File: src/rtl/status_reg.sv
// Processor status register (N V 1 B D I Z C) next to the ALU: flag latching,
// PLP/RTI loads, BIT, SEx/CLx, branch evaluation and IRQ/NMI synchronisation.
module status_reg #(
  parameter int         SYNC_STAGES = 2,
  parameter logic [7:0] RESET_FLAGS = 8'h04
) (
  input  logic       clk,
  input  logic       reset,
  input  logic [3:0] flag_we,
  input  logic       alu_n,
  input  logic       alu_v,
  input  logic       alu_z,
  input  logic       alu_c,
  input  logic       bit_load,
  input  logic [7:0] operand,
  input  logic       flag_op_en,
  input  logic [2:0] flag_op,
  input  logic       p_load,
  input  logic [7:0] p_din,
  input  logic       push_brk,
  input  logic [1:0] br_sel,
  input  logic       br_val,
  input  logic       irq_n,
  input  logic       nmi_n,
  input  logic       nmi_ack,
  output logic [7:0] p_dout,
  output logic       c_flag,
  output logic       bcd,
  output logic       br_taken,
  output logic       irq_req,
  output logic       nmi_pending
);

  logic n_reg, v_reg, d_reg, i_reg, z_reg, c_reg;
  logic n_next, v_next, d_next, i_next, z_next, c_next;

  logic [SYNC_STAGES-1:0] irq_sync_reg, irq_sync_next;
  logic [SYNC_STAGES-1:0] nmi_sync_reg, nmi_sync_next;
  logic                   nmi_prev_reg;
  logic                   nmi_pending_reg, nmi_pending_next;
  logic                   nmi_edge;

  // Stage 0 samples the pin; every later stage copies its predecessor.
  genvar gi;
  generate
    for (gi = 0; gi < SYNC_STAGES; gi++) begin : g_sync
      if (gi == 0) begin : g_first
        assign irq_sync_next[gi] = irq_n;
        assign nmi_sync_next[gi] = nmi_n;
      end else begin : g_rest
        assign irq_sync_next[gi] = irq_sync_reg[gi-1];
        assign nmi_sync_next[gi] = nmi_sync_reg[gi-1];
      end
    end
  endgenerate

  assign nmi_edge         = nmi_prev_reg & ~nmi_sync_reg[SYNC_STAGES-1];
  assign nmi_pending_next = nmi_edge | (nmi_pending_reg & ~nmi_ack);

  // Later assignments win: flag_we, then BIT, then the explicit flag op.
  always_comb begin
    n_next = n_reg;
    v_next = v_reg;
    d_next = d_reg;
    i_next = i_reg;
    z_next = z_reg;
    c_next = c_reg;
    if (p_load) begin
      n_next = p_din[7];
      v_next = p_din[6];
      d_next = p_din[3];
      i_next = p_din[2];
      z_next = p_din[1];
      c_next = p_din[0];
    end else begin
      if (flag_we[3]) n_next = alu_n;
      if (flag_we[2]) v_next = alu_v;
      if (flag_we[1]) z_next = alu_z;
      if (flag_we[0]) c_next = alu_c;
      if (bit_load) begin
        n_next = operand[7];
        v_next = operand[6];
      end
      if (flag_op_en) begin
        case (flag_op)
          3'd0:    c_next = 1'b0;
          3'd1:    c_next = 1'b1;
          3'd2:    i_next = 1'b0;
          3'd3:    i_next = 1'b1;
          3'd4:    v_next = 1'b0;
          3'd5:    d_next = 1'b0;
          3'd6:    d_next = 1'b1;
          default: ;
        endcase
      end
    end
  end

  always_ff @(posedge clk) begin
    if (reset) begin
      n_reg           <= RESET_FLAGS[7];
      v_reg           <= RESET_FLAGS[6];
      d_reg           <= RESET_FLAGS[3];
      i_reg           <= RESET_FLAGS[2];
      z_reg           <= RESET_FLAGS[1];
      c_reg           <= RESET_FLAGS[0];
      irq_sync_reg    <= '1;
      nmi_sync_reg    <= '1;
      nmi_prev_reg    <= 1'b1;
      nmi_pending_reg <= 1'b0;
    end else begin
      n_reg           <= n_next;
      v_reg           <= v_next;
      d_reg           <= d_next;
      i_reg           <= i_next;
      z_reg           <= z_next;
      c_reg           <= c_next;
      irq_sync_reg    <= irq_sync_next;
      nmi_sync_reg    <= nmi_sync_next;
      nmi_prev_reg    <= nmi_sync_reg[SYNC_STAGES-1];
      nmi_pending_reg <= nmi_pending_next;
    end
  end

  always_comb begin
    case (br_sel)
      2'd0:    br_taken = (n_reg == br_val);
      2'd1:    br_taken = (v_reg == br_val);
      2'd2:    br_taken = (c_reg == br_val);
      default: br_taken = (z_reg == br_val);
    endcase
  end

  assign p_dout      = {n_reg, v_reg, 1'b1, push_brk, d_reg, i_reg, z_reg, c_reg};
  assign c_flag      = c_reg;
  assign bcd         = d_reg;
  assign irq_req     = ~irq_sync_reg[SYNC_STAGES-1] & ~i_reg;
  assign nmi_pending = nmi_pending_reg;

  // Operand bits below 6 and the unstored P bits 5,4 have no destination.
  logic unused_bits;
  assign unused_bits = ^{operand[5:0], p_din[5:4]};

endmodule

File: config.mk
export PLATFORM = asap7
export DESIGN_NAME = status_reg
export DESIGN_NICKNAME = d
export VERILOG_FILES = /design/src/rtl/status_reg.sv
export SDC_FILE = /design/constraint.sdc
export NUM_CORES = 1
export LEC_CHECK = 0
export BUFFER_PORTS_ARGS = -buffer_cell BUFx2_ASAP7_75t_R
export CORE_MARGIN = 1
export CORE_UTILIZATION = 35
export CORNER = TC
export CTS_CLUSTER_SIZE = 20
export DETAILED_ROUTE_END_ITERATION = 10
export PLACE_DENSITY = 0.81
export SETUP_SLACK_MARGIN = 15.0
export SLEW_MARGIN = 25
export SYNTH_ARGS = -nofsm -noshare
export SYNTH_HDL_FRONTEND = slang
export SYNTH_SLANG_ARGS = --single-unit
File: constraint.sdc
# times in ps, capacitances in fF
create_clock -name clk -period 250 [get_ports clk]
set_input_delay 12.5 -clock clk [delete_from_list [all_inputs] [get_ports clk]]
set_output_delay 12.5 -clock clk [all_outputs]
set_load 1 [all_outputs]
# After elaboration in Yosys (flattened, before gate mapping)
# Cells that the tools add are included.
# Widths: inputs -> output; s select.
# word_totals
reg_bits	12
in_bits	39
output_inout_bits	13
word_cells	60
# op_classes
eq_ne	12
n_mux	21
n_bitwise	8
n_reduce_logical	9
# ops
op	count
$mux 1	17
$eq 3x3->1 const B	3
$reduce_bool 3->1	3
$eq 3x2->1 const B	2
$pmux 1 s2	3
$eq 1x1->1	4
$not 1->1	4
$reduce_and 2->1	2
$reduce_bool 2->1	2
$and 1x1->1	3
$eq 3x1->1 const B	1
$logic_not 3->1	1
$pmux 1 s3	1
$eq 2x1->1 const B	1
$eq 2x2->1 const B	1
$logic_not 2->1	1
$or 1x1->1	1

# Depth between registers and ports, before layout
# Gate-level depths: netlist (run 1).
# depth
word_depth	5
mapped_depth	5
mapped_depth_nobuf	4

# Worst setup path after synthesis (run 1)
# OpenSTA, ideal clock, no wires.
# synth_timing
path_type	register -> output
from	register z_reg
to	output port br_taken
arrival_time_ps	153.8
required_ps	237.5
path_slack_ps	83.7
stages_incl_launch_ff	5
path_cell_list	DFFHQNx1 > NAND2x1 > OA211x2 > AO21x1 > XNOR2x2
# synth_via
elab_chain_cells	2
# synth_lines
element	line_no	text
start, declared	34	logic n_reg, v_reg, d_reg, i_reg, z_reg, c_reg;
start signal, assigned	105	z_reg <= RESET_FLAGS[1];
start signal, assigned	116	z_reg <= z_next;
$eq 1x1->1	130	default: br_taken = (z_reg == br_val);
$pmux 1 s3	126	case (br_sel)
end, declared	29	output logic br_taken,
# Every way passes these cells.

# Final worst setup path (run 1)
# Same ends and word-level chain as after synthesis.

==> reports/metrics.yaml, run 1 <==
cp_data_required_time_ps: 238
coreArea_um2: 26.6
p_sw_frac: 0.259
fin_crit_sh: 0.915
clock_latency_ps: 41
ys_ff_latch: 12
grt_use_total: 0.0541
viasPerCell: 5.09
grt_pass1_wl_um: 355
ant_nets: 0
r2r-end: "bcd$_SDFFE_PP0P_"
yosys.area.top_type: "DFFHQNx1"
synth_cells: 86
clockPowerShare: 0.277
post-place-ws_ps: 63.3
io-pin-count: 52
dieHeight_um: 7.24
std_cell_rows: 19
synth.most_common_cell: "INVx1"
setup_viol: 0
rsz0062_at_grt: "true"
die_x_um: 7.24
clock-sinks: 12
wirelength_m2_um: 76
max_freq_mhz: 4370
whs_path_depth: 2
synth-async-reset-ratio: 0
syn_area_um2: 9.59
fin_skew_ps: 2.60
slew_violations: 0
hp-start: "p_load"
cts-buffers-inserted: 3
setup_ws_ps: 21.3
ir_drop_mv: 3.75
drt_iter0_markers: 11
synth.top_cells.by_count: "INVx1 (16), DFFHQNx1 (12), BUFx2 (8), NAND2x1 (8), OR3x1 (7)"
total_power_mw: 0.138
p_per_area_nw_per_um2: 9730
grt_pass1_vias: 905
dr_wl_m3_um: 101
r2r_start: "bcd$_SDFFE_PP0P_"
num_antenna_cells: 0
htree_levels: 1
syn-mean-instance-area_um2: 0.112
grt_max_degree: 10
tritoncts: "built"
cp.arrival_ps: 216
synth_area_leaders: "DFFHQNx1 (36%), INVx1 (7.3%), NAND2x1 (7.3%)"
seqPwrFrac: 0.447
switching_power_mw: 0.0358
drive_above_1_share: 0.571
routed_wl_um: 228
die-area_um2: 52.3
first_pass_iters: 2
hold_violations: 0
final_core_util: 0.535
port_buffers: 40
cts-root-buf: "BUFx2"
cts.clk_slew.worst_paths_ps: 23
worstMarginPinSlew_ps: 67.7
worst-path-max-fanout: 2
synthesis.nets: 125
cp-start-kind: "flop"
wire_per_inst_um: 1.33
endpoint_kind: "primary output"
synthFlopType: "DFFHQNx1"
num-nets-final: 173
outcome: "finished, final reports clean"
overflow: 0
drc: 0
hp-class: "input pin to flop"
synth_cell_types: 19
crit_start: "z_reg$_SDFFE_PP0P_"
ff2ff_setup_slack_ps: 88
internal_power_mw: 0.103
slew_headroom: 0.788
period_needed_ps: 229
comb_power_share: 0.276
leakage_nw: 11.5
dp_hpwl_um: 184
synth_top_area_frac: 0.365
whs_ps: 5.16
cts_buffer_depth: 2
start_util: 0.361
num_vias: 870
maxCapViolCount: 0
globalplace.congestion: 0.494
setup_tns_ps: 0
hold_path_end: "c_flag$_SDFF_PP0_"
critPathKind: "flop to primary output"
seq_area_frac_synth: 0.365
ys_warn_count: 1
wl_m4_um: 38
area_growth_pct: 48.2
worst-r2r-cell-count: 4
## worst max path at each step
stage | to | slack [ps] | depth (start not counted)
after CTS | br_taken | 20 | 5
after global placement | br_taken | 65 | 5
final | br_taken | 21 | 5
after global routing | br_taken | 14 | 5
after floorplan | br_taken | 84 | 4
after detailed placement | br_taken | 63 | 5
## layout make-up
| type | count | area, um2 |
|---|---|---|
| multi-input cells | 48 | 4.68 |
| flip-flops and latches | 12 | 3.50 |
| fillers | 165 | 12.4 |
| tie cells | 1 | 0.0437 |
| clock buffers | 4 | 0.335 |
| well taps | 38 | 1.11 |
| repair buffers | 52 | 3.85 |
| inverters | 16 | 0.700 |
## timing repair
action | CTS | global route
resized for setup | 0 | 1
endpoints found under the setup margin | 1 | 1
endpoints found under the hold margin | 5 | 2
hold buffers | 7 | 2
pin swaps | 0 | 1
setup buffers | 2 | 1
## cells in the final DEF (no fill, tap or decap)
cell type,n
BUFx2,51
INVx1,16
DFFHQNx1,12
NAND2x1,8
OR3x1,7
OA21x2,6
AND2x2,5
OA211x2,5
NOR2x1,5
BUFx3,4
AO21x1,3
AO32x1,2
OR2x2,2
XNOR2x2,1
AND4x2,1
AND3x1,1
OR5x1,1
OAI22x1,1
TIEHIx1,1
BUFx4f,1
## cell families (layout without fill, tap and decap cells)
kind of cell           after synthesis  count (layout)  synth area share
AO/OA/AOI/OAI                       17              17             0.191
XOR/XNOR                             1               1            0.0167
buffers and inverters               25              72             0.143
flip-flops                          12              12             0.365
other                                1               1           0.00456
AND/OR/NAND/NOR                     30              30             0.280
## power groups by stage
stage / clock network, mW / logic (mW) / registers [mW]
after floorplan: 0 / 0.0208 / 0.0641
after CTS: 0.0391 / 0.0367 / 0.0618
after detailed placement: 0 / 0.0333 / 0.0643
final: 0.0383 / 0.0381 / 0.0618
after global placement: 0 / 0.0328 / 0.0642
after global routing: 0.0410 / 0.0398 / 0.0620
## per-stage QoR
stage	instance area (um2)	instances
after floorplan	9.59	86
after global placement	12.9	155
after detailed placement	12.9	155
after CTS	14.0	168
after global routing	14.2	171
final	14.2	171
## worst max-delay path: stages, from the launching register on
cell	delay, ps
DFFHQNx1	59
NAND2x1	11
OA211x2	35
AO21x1	24
XNOR2x2	29
BUFx3	17
## layer usage
layer,global-route usage,vias to the layer above,part of all wire
M6,0,0,0
M4,0.0333,17,0.17
M1,-,364,-
M5,0.0249,0,0.053
M3,0.105,70,0.44
M2,0.104,419,0.33
M7,0,-,0
Note: power is estimated with default switching activity, not from simulation.
==> run 2, diff against run 1 <==
--- a/config.mk
+++ b/config.mk
@@ -7,11 +7,11 @@
 export LEC_CHECK = 0
 export BUFFER_PORTS_ARGS = -buffer_cell BUFx2_ASAP7_75t_R
 export CORE_MARGIN = 1
-export CORE_UTILIZATION = 35
+export CORE_UTILIZATION = 45
 export CORNER = TC
 export CTS_CLUSTER_SIZE = 20
 export DETAILED_ROUTE_END_ITERATION = 10
-export PLACE_DENSITY = 0.81
+export PLACE_DENSITY = 0.95
 export SETUP_SLACK_MARGIN = 15.0
 export SLEW_MARGIN = 25
 export SYNTH_ARGS = -nofsm -noshare
==> run 2 against run 1 <==
Count of clock-buffer cells in the layout did not move. Clock skew fell by 2.5 ps. First-iteration DRC count fell by 55%.
==> reports/metrics.yaml, run 2 (synthesized netlist as in run 1, its figures left out) <==
outcome: "finished, final reports clean"  # unchanged
port_buffers: 40  # unchanged
first_pass_iters: 2  # unchanged
internal_power_mw: 0.102  # was 0.103 mW
cts_buffer_depth: 2  # unchanged
cp-start-kind: "flop"  # unchanged
num_vias: 870  # unchanged
critPathKind: "flop to primary output"  # unchanged
ir_drop_mv: 3.32  # was 3.75 mV
period_needed_ps: 230  # was 229 ps
drt_iter0_markers: 5  # was 11
area_growth_pct: 46.3  # was 48.2%
overflow: 0  # unchanged
final_core_util: 0.708  # was 0.535
viasPerCell: 5.27  # was 5.09
grt_max_degree: 10  # unchanged
coreArea_um2: 19.8  # was 26.6 um2
cp.arrival_ps: 217  # was 216 ps
fin_crit_sh: 0.920  # was 0.915
std_cell_rows: 16  # was 19
setup_ws_ps: 20.0  # was 21.3 ps
final_cell_area_um2: 14.0  # was 14.2 um2
worst-r2r-cell-count: 4  # unchanged
tritoncts: "built"  # unchanged
drive_above_1_share: 0.579  # was 0.571
dieHeight_um: 6.62  # was 7.24 um
path_cells: "NAND2x1 > OA211x2 > AO21x1 > XNOR2x2 > BUFx2"  # was NAND2x1 > OA211x2 > AO21x1 > XNOR2x2 > BUFx3
p_per_area_nw_per_um2: 9890  # was 9730 nW/um2
path_buf_inv: 1  # unchanged
htree_levels: 1  # unchanged
total_power_mw: 0.139  # was 0.138 mW
post-place-ws_ps: 62.5  # was 63.3 ps
setup_viol: 0  # unchanged
leakage_nw: 11.5  # about the same
slew_violations: 0  # unchanged
hp-start: "p_load"  # unchanged
maxCapViolCount: 0  # unchanged
endpoint_kind: "primary output"  # unchanged
worstMarginPinSlew_ps: 62.1  # was 67.7 ps
finalNonFillerCells: 165  # was 171
r2r-end: "bcd$_SDFFE_PP0P_"  # unchanged
grt_pass1_wl_um: 336  # was 355 um
final_cell_mix: "BUFx2 (52), INVx1 (15), DFFHQNx1 (12)"  # was BUFx2 (51), INVx1 (16), DFFHQNx1 (12)
hp-class: "input pin to flop"  # unchanged
seqPwrFrac: 0.445  # was 0.447
clock-sinks: 12  # unchanged
start_util: 0.484  # was 0.361
die_x_um: 6.62  # was 7.24 um
grt_pass1_vias: 873  # was 905
comb_power_share: 0.270  # was 0.276
drc: 0  # unchanged
grt_use_total: 0.0611  # was 0.0541
dr.max_layer_used: "M5"  # unchanged
rsz0062_at_grt: "false"  # was true
hold_violations: 0  # unchanged
cts-root-buf: "BUFx2"  # unchanged
placed_cells_incl_taps: 149  # was 155
cts-buffers-inserted: 3  # unchanged
fin_skew_ps: 0.128  # was 2.60 ps
setup_tns_ps: 0  # unchanged
wire_per_inst_um: 1.24  # was 1.33 um
whs_ps: 3.02  # was 5.16 ps
wirelength_m2_um: 72  # was 76 um
place_area_um2: 12.8  # was 12.9 um2
cts.clk_slew.worst_paths_ps: 25  # was 23 ps
worst-path-max-fanout: 2  # unchanged
whs_path_depth: 2  # unchanged
path_delay_family: "flip-flops"  # was compound AO/OA/AOI/OAI gates
num_antenna_cells: 0  # unchanged
io-pin-count: 52  # unchanged
routed_wl_um: 205  # was 228 um
wl_m4_um: 34  # was 38 um
num-nets-final: 173  # unchanged
max_freq_mhz: 4350  # was 4370 MHz
dp_hpwl_um: 168  # was 184 um
r2r_start: "bcd$_SDFFE_PP0P_"  # unchanged
ff2ff_setup_slack_ps: 90  # was 88 ps
clockPowerShare: 0.285  # was 0.277
cp_slowest_stage_delay_ps: 59  # about the same
slew_headroom: 0.806  # was 0.788
ant_nets: 0  # unchanged
hold_path_end: "c_flag$_SDFF_PP0_"  # unchanged
cp_data_required_time_ps: 238  # about the same
dr_wl_m3_um: 84  # was 101 um
final_common_cell: "BUFx2"  # unchanged
clock_latency_ps: 41  # about the same
die-area_um2: 43.8  # was 52.3 um2
p_sw_frac: 0.264  # was 0.259
globalplace.congestion: 0.493  # was 0.494
critical_path.slowest_cell: "DFFHQNx1"  # unchanged
switching_power_mw: 0.0367  # was 0.0358 mW
[run 2: area by class of cell]
class | count | area [um2]
multi-input cells | 48 | 4.68
well taps | 32 | 0.933
inverters | 16 | 0.714
repair buffers | 52 | 3.83
tie cells | 1 | 0.0437
clock buffers | 4 | 0.335
flip-flops and latches | 12 | 3.50
fillers | 123 | 5.79
[run 2: worst max-delay path by stage]
stage / start / to / slack, ps / cells after the start
after detailed placement: v_reg$_SDFF_PP0_ / br_taken / 63 / 5
after CTS: c_flag$_SDFF_PP0_ / br_taken / 19 / 5
final: z_reg$_SDFFE_PP0P_ / br_taken / 20 / 5
after global placement: z_reg$_SDFFE_PP0P_ / br_taken / 65 / 5
after floorplan: z_reg$_SDFFE_PP0P_ / br_taken / 84 / 4
after global routing: z_reg$_SDFFE_PP0P_ / br_taken / 16 / 5
[run 2: power by group through the flow]
stage                     clock network, mW  registers [mW]  logic, mW
after floorplan                           0          0.0641     0.0208
after global placement                    0          0.0642     0.0327
after detailed placement                  0          0.0643     0.0332
after CTS                            0.0393          0.0618     0.0365
after global routing                 0.0413          0.0621     0.0394
final                                0.0396          0.0618     0.0375
[run 2: routing by layer]
layer / vias to the layer above / GRT usage
M3: 57 / 0.112
M4: 18 / 0.0422
M7: - / 0
M5: 0 / 0.0361
M1: 364 / -
M2: 431 / 0.113
M6: 0 / 0
[run 2: timing repair]
action	in CTS	in global routing
hold endpoints to repair	5	2
resized for setup	0	1
hold buffers	7	2
setup buffers	2	1
setup endpoints to repair	1	1
gates cloned	0	0
==> run 3, diff against run 2 <==
--- a/config.mk
+++ b/config.mk
@@ -5,14 +5,17 @@
 export SDC_FILE = /design/constraint.sdc
 export NUM_CORES = 1
 export LEC_CHECK = 0
+export ABC_AREA = 1
 export BUFFER_PORTS_ARGS = -buffer_cell BUFx2_ASAP7_75t_R
 export CORE_MARGIN = 1
-export CORE_UTILIZATION = 45
+export CORE_UTILIZATION = 48
 export CORNER = TC
 export CTS_CLUSTER_SIZE = 20
 export DETAILED_ROUTE_END_ITERATION = 10
 export PLACE_DENSITY = 0.95
+export RECOVER_POWER = 50
 export SETUP_SLACK_MARGIN = 15.0
+export SKIP_CTS_REPAIR_TIMING = 1
 export SLEW_MARGIN = 25
 export SYNTH_ARGS = -nofsm -noshare
 export SYNTH_HDL_FRONTEND = slang
==> run 3 against run 2 <==
Final cell count up 6.1%. Clock power down 24%. Core utilization down 1.3 points. Count of clock-buffer cells in the layout down 1. Setup slack better by 18 ps. Register-to-register slack better by 21 ps. Routed wire length up 5.9%. Design area up 10%. Fmax up 8.6%. Via count up 3.4%. Total power down 3.4%. Critical path type unchanged.
==> reports/metrics.yaml, run 3 <==
outcome: "finished, final reports clean"  # unchanged
synth_compound_gate_area_share: 0.296  # was 0.191
io-pin-count: 52  # unchanged
wire_per_inst_um: 1.24  # about the same
drc: 0  # unchanged
dp_hpwl_um: 192  # was 168 um
ant_nets: 0  # unchanged
endpoint_kind: "primary output"  # unchanged
total_power_mw: 0.134  # was 0.139 mW
cts-root-buf: "BUFx2"  # unchanged
synth_cell_types: 20  # was 19
slew_headroom: 0.846  # was 0.806
cp.arrival_ps: 199  # was 217 ps
max_freq_mhz: 4720  # was 4350 MHz
leakage_nw: 11.9  # was 11.5 nW
hold_violations: 0  # unchanged
num-nets-final: 182  # was 173
wl_m4_um: 22  # was 34 um
yosys.area_share.simple: 0.244  # was 0.280
worst-r2r-cell-count: 4  # unchanged
period_needed_ps: 212  # was 230 ps
cp_slowest_stage_delay_ps: 69  # was 59 ps
fin_skew_ps: 2.08  # was 0.128 ps
synth_top_area_frac: 0.304  # was 0.365
grt_use_total: 0.0550  # was 0.0611
p_per_area_nw_per_um2: 8660  # was 9890 nW/um2
ys_ff_latch: 12  # unchanged
wirelength_m2_um: 74  # was 72 um
worstMarginPinSlew_ps: 49.2  # was 62.1 ps
cp-start-kind: "flop"  # unchanged
rsz0062_at_grt: "false"  # unchanged
final_common_cell: "BUFx2"  # unchanged
grt_max_degree: 9  # was 10
routed_wl_um: 217  # was 205 um
synth-async-reset-ratio: 0  # unchanged
ys_warn_count: 1  # unchanged
synth_area_leaders: "DFFHQNx1 (30%), OAI21x1 (15%), AOI21x1 (11%)"  # was DFFHQNx1 (36%), INVx1 (7.3%), NAND2x1 (7.3%)
maxCapViolCount: 0  # unchanged
num_vias: 900  # was 870
cts-buffers-inserted: 3  # unchanged
area_growth_pct: 34.6  # was 46.3%
start_util: 0.516  # was 0.484
die_x_um: 6.90  # was 6.62 um
tritoncts: "built"  # unchanged
dr_wl_m3_um: 101  # was 84 um
syn_area_um2: 11.5  # was 9.59 um2
critical_path.slowest_cell: "DFFHQNx1"  # unchanged
coreArea_um2: 22.3  # was 19.8 um2
grt_pass1_wl_um: 345  # was 336 um
port_buffers: 40  # unchanged
slew_violations: 0  # unchanged
globalplace.congestion: 0.495  # was 0.493
ir_drop_mv: 2.75  # was 3.32 mV
synthFlopType: "DFFHQNx1"  # unchanged
fin_crit_sh: 0.847  # was 0.920
cts_buffer_depth: 2  # unchanged
synth_cells: 98  # was 86
seq_area_frac_synth: 0.304  # was 0.365
synth_xor_area_frac: 0  # was 0.0167
viasPerCell: 5.14  # was 5.27
clock-sinks: 12  # unchanged
first_pass_iters: 1  # was 2
clock_latency_ps: 40  # was 41 ps
synthAdderAreaFrac: 0  # unchanged
hp-class: "input pin to flop"  # unchanged
cts.clk_slew.worst_paths_ps: 21  # was 25 ps
synthesis.nets: 137  # was 125
synth_comb_area_leader: "compound AO/OA/AOI/OAI gates"  # was simple AND/OR/NAND/NOR gates
synth.top_cells.by_count: "OAI21x1 (15), DFFHQNx1 (12), AOI21x1 (11), NOR2x1 (10), NAND2x1 (9)"  # was INVx1 (16), DFFHQNx1 (12), BUFx2 (8), NAND2x1 (8), OR3x1 (7)
setup_tns_ps: 0  # unchanged
syn-mean-instance-area_um2: 0.118  # was 0.112 um2
grt_pass1_vias: 925  # was 873
dieHeight_um: 6.90  # was 6.62 um
std_cell_rows: 17  # was 16
overflow: 0  # unchanged
worst-path-max-fanout: 3  # was 2
critPathKind: "flop to primary output"  # unchanged
die-area_um2: 47.6  # was 43.8 um2
htree_levels: 1  # unchanged
whs_path_depth: 3  # was 2
synth.most_common_cell: "OAI21x1"  # was INVx1
setup_viol: 0  # unchanged
cp_data_required_time_ps: 238  # about the same
drt_iter0_markers: 0  # was 5
yosys.area.top_type: "DFFHQNx1"  # unchanged
num_antenna_cells: 0  # unchanged
final_cell_mix: "BUFx2 (53), OAI21x1 (15), DFFHQNx1 (12)"  # was BUFx2 (52), INVx1 (15), DFFHQNx1 (12)
path_cells: "INVx2 > NAND2x1 > AOI21x1 > OAI21x1 > NAND2x2 > BUFx2"  # was NAND2x1 > OA211x2 > AO21x1 > XNOR2x2 > BUFx2
drive_above_1_share: 0.504  # was 0.579
==> run 3: cell count changes after synthesis, moves of 2 or more <==
| cell | delta |
|---|---|
| BUFx6f | +2 |
| NOR2x1 | +5 |
| OR3x1 | -6 |
| OA211x2 | -5 |
| INVx2 | +4 |
| OA21x2 | -4 |
| INVx1 | -8 |
| INVx5 | +2 |
| AOI21x1 | +11 |
| AO32x1 | -2 |
| OAI21x1 | +15 |
==> run 3: report_power, final <==
group	switching [mW]	internal [mW]	total, mW	leakage [nW]
registers	0.00306	0.0597	0.0628	2.69
clock network	0.0176	0.0124	0.0300	0.205
logic	0.0208	0.0205	0.0414	9.02
total	0.0415	0.0927	0.134	11.9
==> run 3: layer usage <==
layer  track usage  up-vias  part of all wire
M1               -      387                 -
M2           0.103      435              0.34
M3           0.103       56              0.47
M4          0.0300       22              0.10
M5          0.0359        0             0.088
M6               0        0                 0
M7               0        -                 0
==> run 3: kinds of logic (layout without fill, tap and decap cells) <==
logic type             Yosys count  in the layout
AND/OR/NAND/NOR                 30             30
other                            1              1
buffers and inverters           25             68
flip-flops                      12             12
AO/OA/AOI/OAI                   30             30
==> run 3: final timing paths <==
check / slack, ps / to / startpoint
setup reg to reg: 111 / n_reg$_SDFFE_PP0P_ / n_reg$_SDFFE_PP0P_
hold reg to reg: 45 / nmi_sync_reg[1]$_SDFF_PP1_ / nmi_sync_reg[0]$_SDFF_PP1_
setup / recovery: 38 / br_taken / v_reg$_SDFF_PP0_
hold / removal: 1 / i_reg$_SDFFE_PP1P_ / flag_op[0]
==> run 3: layout make-up <==
| class | count | area (um2) |
|---|---|---|
| Fill cell | 122 | 6.81 |
| Tap cell | 34 | 0.991 |
| Clock buffer | 3 | 0.219 |
| Timing Repair Buffer | 50 | 3.65 |
| Sequential cell | 12 | 3.50 |
| Multi-Input combinational cell | 60 | 6.23 |
| Inverter | 15 | 0.875 |
| Tie cell | 1 | 0.0437 |
==> run 3: critical path, delay by kind of cell (launching register included) <==
family                 cells  cell delay (ps)
buffers and inverters      2               34
DFF                        1               69
AOI/OAI and AO/OA          2               31
and+or+nand+nor            2               25
==> run 3: metrics by stage <==
stage	cell area, um2	std cells	util	hold WS [ps]	setup WS (ps)
after floorplan	11.5	98	-	15.3	109
after global placement	14.6	162	0.652	25.0	86.0
after detailed placement	14.6	162	0.652	25.0	84.0
after CTS	14.8	165	0.662	-7.81	36.9
after global routing	15.5	175	0.695	1.40	30.1
final	15.5	175	0.695	0.964	38.3
